### src/rtl/jmp_exec_pkg.sv
// rtl/jmp_exec_pkg.sv - shared types and constants for the jump execution pipe
package jmp_exec_pkg;

  localparam int XLEN_DEF   = 32;
  localparam int PREG_W_DEF = 6;
  localparam int ROB_W_DEF  = 6;

  typedef enum logic [1:0] {
    CLS_JAL  = 2'd0,
    CLS_JALR = 2'd1,
    CLS_BR   = 2'd2,
    CLS_ILL  = 2'd3
  } jclass_e;

  localparam logic [2:0] F3_BEQ  = 3'b000;
  localparam logic [2:0] F3_BNE  = 3'b001;
  localparam logic [2:0] F3_BLT  = 3'b100;
  localparam logic [2:0] F3_BGE  = 3'b101;
  localparam logic [2:0] F3_BLTU = 3'b110;
  localparam logic [2:0] F3_BGEU = 3'b111;

  // The IQ does not carry an opcode; which sources are read identifies the class.
  function automatic jclass_e decode_class(input logic prs1_valid, input logic prs2_valid);
    case ({prs1_valid, prs2_valid})
      2'b00:   return CLS_JAL;
      2'b10:   return CLS_JALR;
      2'b11:   return CLS_BR;
      default: return CLS_ILL;
    endcase
  endfunction

endpackage

### src/rtl/jmp_exec_br_cmp.sv
// rtl/jmp_exec_br_cmp.sv - branch condition compare under funct3
module br_cmp
  import jmp_exec_pkg::*;
#(
  parameter int XLEN = XLEN_DEF
) (
  input  logic [XLEN-1:0] i_op1,
  input  logic [XLEN-1:0] i_op2,
  input  logic [2:0]      i_funct3,
  output logic            o_taken
);

  always_comb begin
    o_taken = 1'b0;
    case (i_funct3)
      F3_BEQ:  o_taken = (i_op1 == i_op2);
      F3_BNE:  o_taken = (i_op1 != i_op2);
      F3_BLT:  o_taken = ($signed(i_op1) <  $signed(i_op2));
      F3_BGE:  o_taken = ($signed(i_op1) >= $signed(i_op2));
      F3_BLTU: o_taken = (i_op1 <  i_op2);
      F3_BGEU: o_taken = (i_op1 >= i_op2);
      default: o_taken = 1'b0;
    endcase
  end

endmodule

### src/rtl/jmp_exec.sv
// rtl/jmp_exec.sv - two-stage (RR, EX) execute pipe for JAL, JALR and branches
module jmp_exec
  import jmp_exec_pkg::*;
#(
  parameter int XLEN   = XLEN_DEF,
  parameter int PREG_W = PREG_W_DEF,
  parameter int ROB_W  = ROB_W_DEF
) (
  input  logic              clk,
  input  logic              reset,
  input  logic              flush,
  input  logic              iss_valid,
  input  logic [ROB_W-1:0]  iss_pos,
  input  logic [PREG_W-1:0] iss_prd,
  input  logic [PREG_W-1:0] iss_prs1,
  input  logic [PREG_W-1:0] iss_prs2,
  input  logic              iss_prs1_valid,
  input  logic              iss_prs2_valid,
  input  logic [2:0]        iss_funct3,
  input  logic [4:0]        iss_rd,
  input  logic [XLEN-1:0]   iss_pc,
  input  logic [XLEN-1:0]   iss_imm,
  input  logic              iss_alubyp1,
  input  logic              iss_alubyp2,
  input  logic              iss_jmpbyp1,
  input  logic              iss_jmpbyp2,
  output logic [PREG_W-1:0] rf_raddr1,
  output logic [PREG_W-1:0] rf_raddr2,
  input  logic [XLEN-1:0]   rf_rdata1,
  input  logic [XLEN-1:0]   rf_rdata2,
  input  logic [XLEN-1:0]   alu_res,
  output logic              wb_valid,
  output logic [PREG_W-1:0] wb_prd,
  output logic [XLEN-1:0]   wb_data,
  output logic              cmp_valid,
  output logic [ROB_W-1:0]  cmp_pos,
  output logic              redir_valid,
  output logic [XLEN-1:0]   redir_pc
);

  // RR stage
  logic              r_rr_valid;
  logic [ROB_W-1:0]  r_rr_pos;
  logic [PREG_W-1:0] r_rr_prd, r_rr_prs1, r_rr_prs2;
  logic              r_rr_prs1_valid, r_rr_prs2_valid;
  logic [2:0]        r_rr_funct3;
  logic [4:0]        r_rr_rd;
  logic [XLEN-1:0]   r_rr_pc, r_rr_imm;
  logic              r_rr_alubyp1, r_rr_alubyp2, r_rr_jmpbyp1, r_rr_jmpbyp2;

  // EX stage
  logic              r_ex_valid;
  jclass_e           r_ex_cls;
  logic [XLEN-1:0]   r_ex_op1, r_ex_op2, r_ex_pc, r_ex_imm;
  logic [2:0]        r_ex_funct3;
  logic [PREG_W-1:0] r_ex_prd;
  logic [4:0]        r_ex_rd;
  logic [ROB_W-1:0]  r_ex_pos;

  // Registered results
  logic              r_wb_valid, r_cmp_valid, r_redir_valid;
  logic [PREG_W-1:0] r_wb_prd;
  logic [XLEN-1:0]   r_wb_data, r_redir_pc;
  logic [ROB_W-1:0]  r_cmp_pos;

  logic [XLEN-1:0]   w_op1, w_op2;
  logic [XLEN-1:0]   w_jalr_sum, w_target, w_link;
  logic              w_br_taken, w_is_jump, w_taken, w_wb_en;
  logic [XLEN-1:0]   w_ex_wb_data;

  assign rf_raddr1 = r_rr_prs1;
  assign rf_raddr2 = r_rr_prs2;

  // jmpbyp reads the value EX is about to write back, so a dependent jump
  // issued the very next cycle sees the older link value.
  always_comb begin
    w_op1 = '0;
    if (!r_rr_prs1_valid)  w_op1 = '0;
    else if (r_rr_jmpbyp1) w_op1 = w_ex_wb_data;
    else if (r_rr_alubyp1) w_op1 = alu_res;
    else                   w_op1 = rf_rdata1;
  end

  always_comb begin
    w_op2 = '0;
    if (!r_rr_prs2_valid)  w_op2 = '0;
    else if (r_rr_jmpbyp2) w_op2 = w_ex_wb_data;
    else if (r_rr_alubyp2) w_op2 = alu_res;
    else                   w_op2 = rf_rdata2;
  end

  br_cmp #(.XLEN(XLEN)) u_br_cmp (
    .i_op1    (r_ex_op1),
    .i_op2    (r_ex_op2),
    .i_funct3 (r_ex_funct3),
    .o_taken  (w_br_taken)
  );

  assign w_jalr_sum   = r_ex_op1 + r_ex_imm;
  assign w_target     = (r_ex_cls == CLS_JALR) ? {w_jalr_sum[XLEN-1:1], 1'b0}
                                               : (r_ex_pc + r_ex_imm);
  assign w_link       = r_ex_pc + XLEN'(4);
  assign w_is_jump    = (r_ex_cls == CLS_JAL) || (r_ex_cls == CLS_JALR);
  assign w_taken      = r_ex_valid && (w_is_jump || ((r_ex_cls == CLS_BR) && w_br_taken));
  assign w_wb_en      = r_ex_valid && w_is_jump && (r_ex_rd != 5'd0);
  assign w_ex_wb_data = w_wb_en ? w_link : '0;

  always_ff @(posedge clk) begin
    if (reset) begin
      r_rr_valid      <= 1'b0;
      r_rr_pos        <= '0;
      r_rr_prd        <= '0;
      r_rr_prs1       <= '0;
      r_rr_prs2       <= '0;
      r_rr_prs1_valid <= 1'b0;
      r_rr_prs2_valid <= 1'b0;
      r_rr_funct3     <= '0;
      r_rr_rd         <= '0;
      r_rr_pc         <= '0;
      r_rr_imm        <= '0;
      r_rr_alubyp1    <= 1'b0;
      r_rr_alubyp2    <= 1'b0;
      r_rr_jmpbyp1    <= 1'b0;
      r_rr_jmpbyp2    <= 1'b0;
      r_ex_valid      <= 1'b0;
      r_ex_cls        <= CLS_JAL;
      r_ex_op1        <= '0;
      r_ex_op2        <= '0;
      r_ex_pc         <= '0;
      r_ex_imm        <= '0;
      r_ex_funct3     <= '0;
      r_ex_prd        <= '0;
      r_ex_rd         <= '0;
      r_ex_pos        <= '0;
      r_wb_valid      <= 1'b0;
      r_wb_prd        <= '0;
      r_wb_data       <= '0;
      r_cmp_valid     <= 1'b0;
      r_cmp_pos       <= '0;
      r_redir_valid   <= 1'b0;
      r_redir_pc      <= '0;
    end else begin
      r_rr_valid      <= iss_valid && !flush;
      r_rr_pos        <= iss_pos;
      r_rr_prd        <= iss_prd;
      r_rr_prs1       <= iss_prs1;
      r_rr_prs2       <= iss_prs2;
      r_rr_prs1_valid <= iss_prs1_valid;
      r_rr_prs2_valid <= iss_prs2_valid;
      r_rr_funct3     <= iss_funct3;
      r_rr_rd         <= iss_rd;
      r_rr_pc         <= iss_pc;
      r_rr_imm        <= iss_imm;
      r_rr_alubyp1    <= iss_alubyp1;
      r_rr_alubyp2    <= iss_alubyp2;
      r_rr_jmpbyp1    <= iss_jmpbyp1;
      r_rr_jmpbyp2    <= iss_jmpbyp2;

      r_ex_valid      <= r_rr_valid && !flush;
      r_ex_cls        <= decode_class(r_rr_prs1_valid, r_rr_prs2_valid);
      r_ex_op1        <= w_op1;
      r_ex_op2        <= w_op2;
      r_ex_pc         <= r_rr_pc;
      r_ex_imm        <= r_rr_imm;
      r_ex_funct3     <= r_rr_funct3;
      r_ex_prd        <= r_rr_prd;
      r_ex_rd         <= r_rr_rd;
      r_ex_pos        <= r_rr_pos;

      // Whatever sits in EX during a flush is killed before it becomes visible.
      r_wb_valid      <= w_wb_en && !flush;
      r_wb_prd        <= (w_wb_en && !flush) ? r_ex_prd : '0;
      r_wb_data       <= flush ? '0 : w_ex_wb_data;
      r_cmp_valid     <= r_ex_valid && !flush;
      r_cmp_pos       <= (r_ex_valid && !flush) ? r_ex_pos : '0;
      r_redir_valid   <= w_taken && !flush;
      r_redir_pc      <= (w_taken && !flush) ? w_target : '0;
    end
  end

  assign wb_valid    = r_wb_valid;
  assign wb_prd      = r_wb_prd;
  assign wb_data     = r_wb_data;
  assign cmp_valid   = r_cmp_valid;
  assign cmp_pos     = r_cmp_pos;
  assign redir_valid = r_redir_valid;
  assign redir_pc    = r_redir_pc;

endmodule
### config.mk
export PLATFORM = asap7
export DESIGN_NAME = jmp_exec
export DESIGN_NICKNAME = d
export VERILOG_FILES = /design/src/rtl/jmp_exec_pkg.sv /design/src/rtl/jmp_exec_br_cmp.sv /design/src/rtl/jmp_exec.sv
export SDC_FILE = /design/constraint.sdc
export NUM_CORES = 1
export LEC_CHECK = 0
export BUFFER_PORTS_ARGS = -buffer_cell BUFx4_ASAP7_75t_R
export CAP_MARGIN = 10
export CORE_MARGIN = 1
export CORE_UTILIZATION = 58
export CORNER = BC
export DETAILED_ROUTE_END_ITERATION = 8
export PLACE_DENSITY = 0.82
export SYNTH_ARGS = -nofsm -noshare
export SYNTH_HDL_FRONTEND = slang
export SYNTH_SLANG_ARGS = --single-unit
### constraint.sdc
# times in ps, capacitances in fF
create_clock -name clk -period 520 [get_ports clk]
set_input_delay 130 -clock clk [delete_from_list [all_inputs] [get_ports clk]]
set_output_delay 130 -clock clk [all_outputs]
set_load 1 [all_outputs]
==> reports/metrics.csv, run 1 <==
stage;metric;value;unit
run_status;status;finished clean;
cts;TritonCTS clock tree;done;
synthesis;top post-synthesis cells by count;DFFHQNx1 (333), AND2x2 (258), INVx1 (216), BUFx2 (120), NAND2x1 (118);
timing;Worst-Margin Slew;212;ps
grt;GRT Total Usage;0.122;
floorplan;Die ar.;524;µm²
place;placer congestion estimate;0.605;
timing;Tcrit/Tclk final;0.874;
finish;share of cells above drive strength 1;0.517;
run;Max-Cap Viols;0;
min_path;Worst Hold Class;reg -> reg;
synthesis;most frequent cell after synthesis;DFFHQNx1;
timing;TNS Setup;0;ps
synthesis;Mean Syn Cell Area;0.131;µm²
setup_path;R2R setup slack;65;ps
synthesis;Mapped Cells;1938;
power;leakage power;205;nW
place;HPWL Detailed;4310;µm
cts;clk slew on worst S/H paths;13;ps
finish;Final Instance Count excl. Fillers;2337;
setup_path;Crit. End Element;flop;
timing;final hold vios;0;
synthesis;post-synthesis sequential area ratio;0.384;
cts;clock sinks;333;
cts;clock latency on the worst-skew pair;75;ps
place;placed cell count;2271;
finish;ant diodes;0;
setup_path;CP required;583;ps
drt;Via Count;17025;
floorplan;IO Count;293;
grt;vias in the first global route;15947;
timing;Worst Setup Slack, final;65.4;ps
synthesis;ys async rst share;0;
timing;fmax;2.20;GHz
drt;DR WL/cell;2.32;µm
power;Final Power;2.19;mW
power;worst vdd rail ir drop;2.70;mV
place;setup slack at placement;70.9;ps
floorplan;Die Y;22.9;µm
cts;cts hold-fix bufs;0;
synthesis;Yosys cell types;41;
setup_path;worst reg2reg path depth;10;
timing;Max Clock Skew;5.40;ps
finish;Seq. cell area;97.1;µm²
timing;final hold slack;29.5;ps
timing;RSZ-0062 raised after global routing;false;
cts;maximum level of the CTS H-tree;2;
setup_path;worst reg2reg startpoint;r_ex_pc[5]$_SDFF_PP0_;
grt;GR Overflow Total;0;
cts;Resize count post-CTS;0;
setup_path;critical path class;reg -> reg;
place;placed inst area;279;µm²
grt;first-pass GRT wire length;8210;µm
setup_path;critical path launch point type;flop;
setup_path;worst-path fanout max;10;
floorplan;die width;22.9;µm
finish;Area growth, synth to finish;14.4;%
drt;Detail Route Antenna Nets;0;
finish;# nets final;2361;
grt;largest net degree at the start of global routing;53;
synthesis;top cells by area, synth;DFFHQNx1 (38%), AND2x2 (8.9%), XNOR2x2 (5.6%), XOR2x2 (5.4%), OA211x2 (5.2%);
finish;fillcell total;2154;
min_path;Hold Path Origin;r_rr_pc[0]$_SDFF_PP0_;
finish;Finished Core Util;0.669;
synthesis;area fraction of the dominant cell type after synthesis;0.384;
setup_path;Worst setup startpoint;r_ex_pc[5]$_SDFF_PP0_;
place;I/O Buffers;292;
drt;WL final;5430;µm
synthesis;Synth Register Bits;333;
finish;multi-input logic area;137;µm²
synthesis;post-synth net total;2142;
floorplan;Initial Utilization;0.584;
cts;CTS buffer count;38;
timing;worst rel slew slack;0.337;
drt;DRC Markers;0;
setup_path;Critical Path AT;518;ps
timing;Final Max Tran Viols;0;
drt;drt pass-1 iters;4;
synthesis;synth warn;1;
setup_path;r2r endpoint;r_ex_op2[31]$_SDFF_PP0_;
cts;CTS root buf;BUFx4;
cts;# Post-CTS Setup Buffers;0;
synthesis;Post-synth top flop;DFFHQNx1;
min_path;Hold Path Depth;1;
synthesis;Synth area leader;DFFHQNx1;
min_path;hold path endpoint;r_ex_pc[0]$_SDFF_PP0_;
power;PD cells;7570;nW/µm²
drt;Initial DRC Count;443;
timing;final setup violation count;0;
finish;Post-Layout Inst Area;290;µm²
cts;clk buf depth;3;
floorplan;Std-Cell Rows;77;
drt;via-per-instance ratio;7.28;
floorplan;Core Area;433;µm²
synthesis;Mapped Area;253;µm²
timing;Period minus WS final;455;ps
-- worst max-delay path, cell delays in order (launching register included) --
cell and delay (ps):
DFFHQNx1 61, OR5x1 51, OR5x1 45, OR4x1 42
OR5x1 53, OR5x1 50, OR5x1 41, OR2x2 23
OR3x1 26, XOR2x2 28, AO32x1 19
-- cells by family after synthesis --
kind of cell | share of synthesized area
simple gates | 0.240
buf+inv | 0.0737
compound gates | 0.157
flops | 0.384
xor+xnor | 0.110
fa+ha+maj | 0.0353
-- cell usage in the layout, fill, tap and decap left out, types with 4 or more instances in the layout --
| master | synthesis | final |
|---|---|---|
| DFFHQNx1 | 333 | 333 |
| BUFx4 | 0 | 297 |
| AND2x2 | 258 | 258 |
| INVx1 | 216 | 215 |
| NAND2x1 | 118 | 118 |
| NOR2x1 | 117 | 117 |
| OA211x2 | 112 | 112 |
| XNOR2x2 | 89 | 89 |
| XOR2x2 | 85 | 85 |
| OR2x2 | 72 | 72 |
| MAJx2 | 65 | 65 |
| AO21x1 | 57 | 57 |
| OA21x2 | 49 | 49 |
| AND3x1 | 39 | 39 |
| OR3x1 | 38 | 38 |
| BUFx8 | 0 | 34 |
| AO32x1 | 29 | 29 |
| OAI21x1 | 27 | 27 |
| AO22x1 | 16 | 16 |
| AND4x1 | 14 | 14 |
| BUFx2 | 120 | 14 |
| OR4x1 | 12 | 12 |
| OA22x2 | 10 | 10 |
| BUFx3 | 4 | 10 |
| AOI21x1 | 8 | 8 |
| OR5x1 | 7 | 7 |
| BUFx4f | 1 | 7 |
| AND5x1 | 5 | 5 |
| AO211x2 | 5 | 5 |
| AO221x1 | 4 | 4 |
| OA222x2 | 4 | 4 |
| AOI22x1 | 4 | 4 |
-- worst max path at each step --
stage	end	slack (ps)	cells after the start
2_1_floorplan	r_ex_op1[31]$_SDFF_PP0_	104	12
3_3_place_gp	r_ex_op2[31]$_SDFF_PP0_	77	10
3_5_place_dp	r_ex_op1[31]$_SDFF_PP0_	71	10
4_1_cts	r_ex_op1[31]$_SDFF_PP0_	72	10
5_1_grt	r_ex_op1[31]$_SDFF_PP0_	60	10
6_report	r_ex_op2[31]$_SDFF_PP0_	65	10
-- final cells by class --
class	count	area share
repair buffers	304	0.107
flip-flops and latches	333	0.335
multi-input cells	1264	0.474
clock buffers	66	0.0356
inverters	216	0.0327
well taps	154	0.0155
-- sequential cells by signal (all words and copies together), names as in the netlist, 2 cells and up --
name and count:
r_ex_op2 32, r_ex_cls 2, r_rr_pos 6, redir_pc 32
wb_data 32, r_ex_pc 32, r_ex_prd 6, r_rr_pc 32
r_ex_op1 32, wb_prd 6, r_rr_prd 6, r_ex_imm 32
rf_raddr1 6, cmp_pos 6, r_rr_rd 5, r_ex_funct3 3
r_ex_pos 6, r_rr_funct3 3, r_ex_rd 5, r_rr_imm 32
rf_raddr2 6
-- report_power, final --
group          switching, mW  internal [mW]  leakage (nW)
Clock                  0.340          0.498          8.83
Combinational          0.123          0.196           142
Sequential            0.0426          0.994          54.1
Total                  0.505           1.69           204
-- layer usage --
metal / vias to the layer above / GRT usage / routed length [µm]
M7: - / 0 / 0
M6: 0 / 0 / 0
M5: 0 / 0.0312 / 208
M4: 228 / 0.0593 / 730
M3: 1146 / 0.224 / 2380
M2: 8899 / 0.288 / 2110
M1: 6752 / - / -
No activity file was read; power rests on OpenSTA's default activity.
==> inputs of run 2 (changes only) <==
--- a/config.mk
+++ b/config.mk
@@ -8,10 +8,12 @@
 export BUFFER_PORTS_ARGS = -buffer_cell BUFx4_ASAP7_75t_R
 export CAP_MARGIN = 10
 export CORE_MARGIN = 1
-export CORE_UTILIZATION = 58
+export CORE_UTILIZATION = 59
 export CORNER = BC
 export DETAILED_ROUTE_END_ITERATION = 8
-export PLACE_DENSITY = 0.82
+export PLACE_DENSITY = 0.83
 export SYNTH_ARGS = -nofsm -noshare
 export SYNTH_HDL_FRONTEND = slang
+export SYNTH_HIERARCHICAL = 1
+export SYNTH_MINIMUM_KEEP_SIZE = 0
 export SYNTH_SLANG_ARGS = --single-unit
==> reports/metrics.csv, run 2 <==
stage;metric;value;unit
cts;clock sinks;333;
drt;DR WL/cell;2.55;µm
place;I/O Buffers;292;
place;placed inst area;302;µm²
setup_path;Top delay family on crit path;simple AND/OR/NAND/NOR gates;
timing;Period minus WS final;427;ps
grt;GRT Total Usage;0.135;
place;setup slack at placement;95.6;ps
power;PD cells;6870;nW/µm²
floorplan;Core Area;461;µm²
synthesis;area fraction of the dominant cell type after synthesis;0.350;
finish;commonest non-fill, non-tap cell in the layout;DFFHQNx1;
cts;CTS buffer count;18;
drt;Via Count;19870;
finish;share of cells above drive strength 1;0.452;
cts;TritonCTS clock tree;done;
synthesis;xor and xnor area share after synthesis;0.103;
synthesis;top post-synthesis cells by count;DFFHQNx1 (333), INVx1 (300), AND2x2 (250), NOR2x1 (140), OA211x2 (122);
synthesis;post-synthesis compound-gate area fraction;0.192;
finish;multi-input logic area;157;µm²
synthesis;post-synthesis sequential area ratio;0.350;
synthesis;Adder-Cell Fraction of Synth Area;0.0247;
run_status;status;finished clean;
synthesis;Mapped Area;277;µm²
setup_path;critical path class;reg -> reg;
finish;ant diodes;0;
cts;clk slew on worst S/H paths;15;ps
setup_path;Buf/Inv on CP;3;
synthesis;Synth Register Bits;333;
floorplan;Std-Cell Rows;79;
place;HPWL Detailed;5280;µm
min_path;Worst Hold Class;reg -> reg;
drt;WL final;6480;µm
synthesis;top cells by area, synth;DFFHQNx1 (35%), AND2x2 (7.9%), XNOR2x2 (5.3%), OA211x2 (5.1%), INVx1 (4.7%);
setup_path;Critical Path Max Stage Delay;65;ps
cts;clock latency on the worst-skew pair;72;ps
synthesis;most frequent cell after synthesis;DFFHQNx1;
timing;final setup violation count;0;
timing;Max Clock Skew;8.71;ps
synthesis;ys async rst share;0;
finish;# nets final;2579;
setup_path;Critical Path AT;493;ps
setup_path;Crit. End Element;flop;
drt;Detail Route Antenna Nets;0;
cts;Resize count post-CTS;0;
synthesis;post-synth net total;2391;
timing;Worst-Margin Slew;262;ps
setup_path;critical path launch point type;flop;
setup_path;worst-path fanout max;30;
floorplan;die width;23.7;µm
synthesis;Post-synth top flop;DFFHQNx1;
power;internal power;1.60;mW
synthesis;largest family of logic cells by synthesized area;simple AND/OR/NAND/NOR gates;
timing;RSZ-0062 raised after global routing;false;
timing;Tcrit/Tclk final;0.821;
timing;Worst Setup Slack, final;93.1;ps
timing;fmax;2.34;GHz
timing;worst rel slew slack;0.181;
synthesis;synth warn;33;
timing;final hold vios;0;
timing;TNS Setup;0;ps
finish;Post-Layout Inst Area;311;µm²
synthesis;Mapped Cells;2187;
drt;Initial DRC Count;493;
power;Clk pwr share;0.354;
grt;largest net degree at the start of global routing;73;
power;Psw;0.538;mW
drt;via-per-instance ratio;7.81;
power;combinational power share;0.161;
cts;clk buf depth;3;
setup_path;CP required;586;ps
cts;maximum level of the CTS H-tree;1;
floorplan;IO Count;293;
power;leakage power;217;nW
cts;cts hold-fix bufs;0;
floorplan;Die Y;23.7;µm
timing;Final Max Tran Viols;0;
cts;CTS root buf;BUFx8;
finish;fillcell total;2234;
power;worst vdd rail ir drop;4.32;mV
power;Seq pwr share;0.485;
drt;drt pass-1 iters;4;
synthesis;Synth area leader;DFFHQNx1;
finish;Final Instance Count excl. Fillers;2545;
drt;DRC Markers;0;
finish;Area growth, synth to finish;12.2;%
run;Max-Cap Viols;0;
place;placer congestion estimate;0.660;
grt;GR Overflow Total;0;
synthesis;Mean Syn Cell Area;0.127;µm²
grt;vias in the first global route;18161;
setup_path;CP Cell Sequence;INVx1 -> XNOR2x2 -> AND4x1 -> OA211x2 -> AND3x4 -> AND3x1 -> AND3x1 -> XNOR2x2 -> AOI221x1 -> OAI21x1 -> AO21x1 -> NAND2x1 -> INVx1 -> BUFx3 -> OA211x2;
cts;# Post-CTS Setup Buffers;0;
grt;first-pass GRT wire length;9630;µm
power;Final Power;2.14;mW
power;switch share;0.252;
place;placed cell count;2513;
finish;most frequent cells in the layout;DFFHQNx1 (333), INVx1 (299), BUFx4 (292), AND2x2 (250), NOR2x1 (140);
synthesis;Yosys cell types;49;
setup_path;crit path max-delay cell type;DFFHQNx1;
finish;Seq. cell area;97.1;µm²
synthesis;simple-gate share of the synthesized area;0.247;
floorplan;Die ar.;560;µm²
floorplan;Initial Utilization;0.601;
run 2: cell types whose count changed after synthesis, sizes merged, moves of 12 or more:
cell   previous run  this run
AND3             39        55
AND4             14        43
AO21             57        92
AO221             4        16
AOI21             8        25
INV             216       300
MAJ              65        49
NOR2            117       140
OR2              72        53
run 2: cell type report:
cell class	instances	area share
clock buffer	28	0.0234
tap	158	0.0148
inverter	300	0.0423
clock inverter	4	0.00361
timing repair buffer	302	0.0989
multi-input combinational	1420	0.505
sequential	333	0.312
run 2: logic make-up after synthesis:
kind of cell / Yosys count
AO/OA/AOI/OAI: 443
XOR/XNOR: 177
buffers and inverters: 434
adder cells (fa/ha/maj): 51
flip-flops: 333
AND/OR/NAND/NOR: 749
run 2: per-layer routing:
metal | track usage | vias to the layer above | wire length [µm]
M7 | 0 | - | 0
M6 | 0.000770 | 0 | 3
M5 | 0.0324 | 4 | 270
M4 | 0.0683 | 224 | 1010
M3 | 0.255 | 1599 | 2880
M2 | 0.307 | 10459 | 2320
M1 | - | 7584 | -
run 2: power by group through the flow:
stage	Sequential (mW)	Clock, mW	Combinational, mW
final	1.04	0.757	0.343
after global routing	1.04	0.786	0.354
after CTS	1.04	0.761	0.340
after detailed placement	1.07	0	0.340
after global placement	1.07	0	0.337
after floorplan	1.04	0	0.283
run 2: worst paths after layout:
path                                 from                       to  slack (ps)  cells after the start
hold reg to reg   r_rr_imm[20]$_SDFF_PP0_  r_ex_imm[20]$_SDFF_PP0_          28                      1
setup reg to reg  r_ex_op1[22]$_SDFF_PP0_   redir_pc[1]$_SDFF_PP0_          93                     15
setup / recovery  r_ex_op1[22]$_SDFF_PP0_   redir_pc[1]$_SDFF_PP0_          93                     15
hold / removal    r_rr_imm[20]$_SDFF_PP0_  r_ex_imm[20]$_SDFF_PP0_          28                      1
run 2: metrics by stage:
step / hold WS (ps) / util
final: 28.4 / 0.675
after global routing: 27.9 / 0.675
after CTS: 29.2 / 0.675
after detailed placement: 33.1 / 0.656
after global placement: 32.8 / 0.656
after floorplan: 32.5 / -
==> inputs of run 3 (changes only) <==
==> constraint.sdc (replaced) <==
# times in ps, capacitances in fF
create_clock -name clk -period 426 [get_ports clk]
set_input_delay 106.5 -clock clk [delete_from_list [all_inputs] [get_ports clk]]
set_output_delay 106.5 -clock clk [all_outputs]
set_load 1 [all_outputs]
==> reports/metrics.csv, run 3 (synthesis gave the netlist of run 2 again) <==
stage;metric;value;unit
drt;WL final;6490;µm
drt;wire length on M4;1010;µm
cts;CTS root buf;BUFx8;
run_status;status;finished clean;
setup_path;most frequent CP cell;INVx1;
setup_path;CP Cell Sequence;INVx1 -> XOR2x2 -> OR4x1 -> OR4x1 -> INVx1 -> AND3x1 -> AOI221x1 -> AND5x1 -> AOI221x1 -> OAI21x1 -> AO21x1 -> NAND2x1 -> INVx1 -> BUFx3 -> OA211x2;
setup_path;Critical Path AT;462;ps
power;worst vdd rail ir drop;5.15;mV
setup_path;critical path class;reg -> reg;
floorplan;die width;23.7;µm
cts;clk slew on worst S/H paths;17;ps
finish;Area growth, synth to finish;13.1;%
timing;Tcrit/Tclk final;0.934;
grt;GR Overflow Total;0;
timing;Period minus WS final;398;ps
finish;Final Instance Count excl. Fillers;2576;
timing;TNS Setup;0;ps
timing;RSZ-0062 raised after global routing;false;
place;HPWL Detailed;5320;µm
cts;clock latency on the worst-skew pair;68;ps
setup_path;worst-path fanout max;30;
setup_path;critical path launch point type;flop;
drt;Via Count;19816;
min_path;Worst Hold Class;reg -> reg;
floorplan;Die Y;23.7;µm
finish;ant diodes;0;
drt;M2 WL;2270;µm
drt;via-per-instance ratio;7.69;
cts;clk buf depth;3;
floorplan;Initial Utilization;0.601;
floorplan;Core Area;461;µm²
grt;GRT Total Usage;0.135;
finish;# nets final;2611;
place;placer congestion estimate;0.616;
finish;share of cells above drive strength 1;0.459;
drt;DR WL/cell;2.52;µm
cts;clock sinks;333;
grt;vias in the first global route;18248;
setup_path;Buf/Inv on CP;4;
timing;Worst-Margin Slew;204;ps
grt;first-pass GRT wire length;9640;µm
drt;Initial DRC Count;530;
floorplan;IO Count;293;
setup_path;Top delay family on crit path;simple AND/OR/NAND/NOR gates;
floorplan;Die ar.;560;µm²
grt;largest net degree at the start of global routing;66;
timing;final hold vios;0;
timing;worst rel slew slack;0.362;
timing;final setup violation count;0;
floorplan;Std-Cell Rows;79;
finish;fillcell total;2250;
power;leakage power;221;nW
cts;cts hold-fix bufs;0;
cts;# Post-CTS Setup Buffers;0;
finish;commonest non-fill, non-tap cell in the layout;DFFHQNx1;
setup_path;CP required;491;ps
timing;Final Max Tran Viols;0;
place;I/O Buffers;292;
drt;max layer used;M6;
drt;Detail Route Antenna Nets;0;
cts;Resize count post-CTS;0;
power;PD cells;8320;nW/µm²
drt;DRC Markers;0;
finish;most frequent cells in the layout;DFFHQNx1 (333), INVx1 (299), BUFx4 (292), AND2x2 (250), NOR2x1 (140);
cts;TritonCTS clock tree;done;
drt;drt pass-1 iters;4;
setup_path;Crit. End Element;flop;
cts;CTS buffer count;18;
timing;Max Clock Skew;7.33;ps
run;Max-Cap Viols;0;
drt;WL M3;2960;µm
setup_path;Critical Path Max Stage Delay;53;ps
setup_path;crit path max-delay cell type;DFFHQNx1;
cts;maximum level of the CTS H-tree;1;
timing;fmax;2.51;GHz
place;placed cell count;2545;
run 3: changes by cell type in the layout (fill, tap and decap cells not counted), sizes merged:
cell	delta
BUF	+31
CKINVDC	-1
INV	+1
run 3: where the power goes:
group	internal, mW	switching (mW)	leakage [nW]
clock network	0.494	0.425	7.72
registers	1.21	0.0456	54.1
logic	0.250	0.182	159
run 3: worst paths after layout:
path / from / to / slack [ps] / depth (start not counted)
min reg2reg: r_rr_imm[22]$_SDFF_PP0_ / r_ex_imm[22]$_SDFF_PP0_ / 29 / 1
max reg2reg: r_ex_op1[14]$_SDFF_PP0_ / redir_pc[1]$_SDFF_PP0_ / 28 / 15
min: r_rr_imm[22]$_SDFF_PP0_ / r_ex_imm[22]$_SDFF_PP0_ / 29 / 1
max: r_ex_op1[14]$_SDFF_PP0_ / redir_pc[1]$_SDFF_PP0_ / 28 / 15
run 3: layout make-up:
class / instances / area [µm²] / area share
Timing Repair Buffer: 334 / 33.5 / 0.107
Sequential cell: 333 / 97.1 / 0.310
Tap cell: 158 / 4.61 / 0.0147
Inverter: 300 / 13.1 / 0.0419
Multi-Input combinational cell: 1420 / 157 / 0.501
Clock inverter: 4 / 0.744 / 0.00237
Clock buffer: 27 / 7.33 / 0.0234
run 3: stage by stage:
step	power (mW)	area, µm²	setup WS, ps	hold slack [ps]	util
floorplan	1.61	277	34.8	32.5	-
global placement	1.72	305	36.6	32.8	0.663
detailed placement	1.72	305	31.6	33.0	0.663
CTS	2.61	313	34.8	30.0	0.680
global route	2.65	313	16.5	30.6	0.680
finish	2.61	313	28.2	29.1	0.680
run 3: routing by layer:
metal  vias to the layer above  track usage
M1                        7646            -
M2                       10317        0.307
M3                        1608        0.263
M4                         241       0.0613
M5                           4       0.0287
M6                           0            0
M7                           -            0
run 3: worst register-to-register path, stage delays in order, from the launching register on:
cell	delay (ps)
DFFHQNx1	53
INVx1	24
XOR2x2	30
OR4x1	32
OR4x1	25
INVx1	11
AND3x1	23
AOI221x1	21
AND5x1	27
AOI221x1	13
OAI21x1	10
AO21x1	17
NAND2x1	13
INVx1	16
BUFx3	30
OA211x2	50
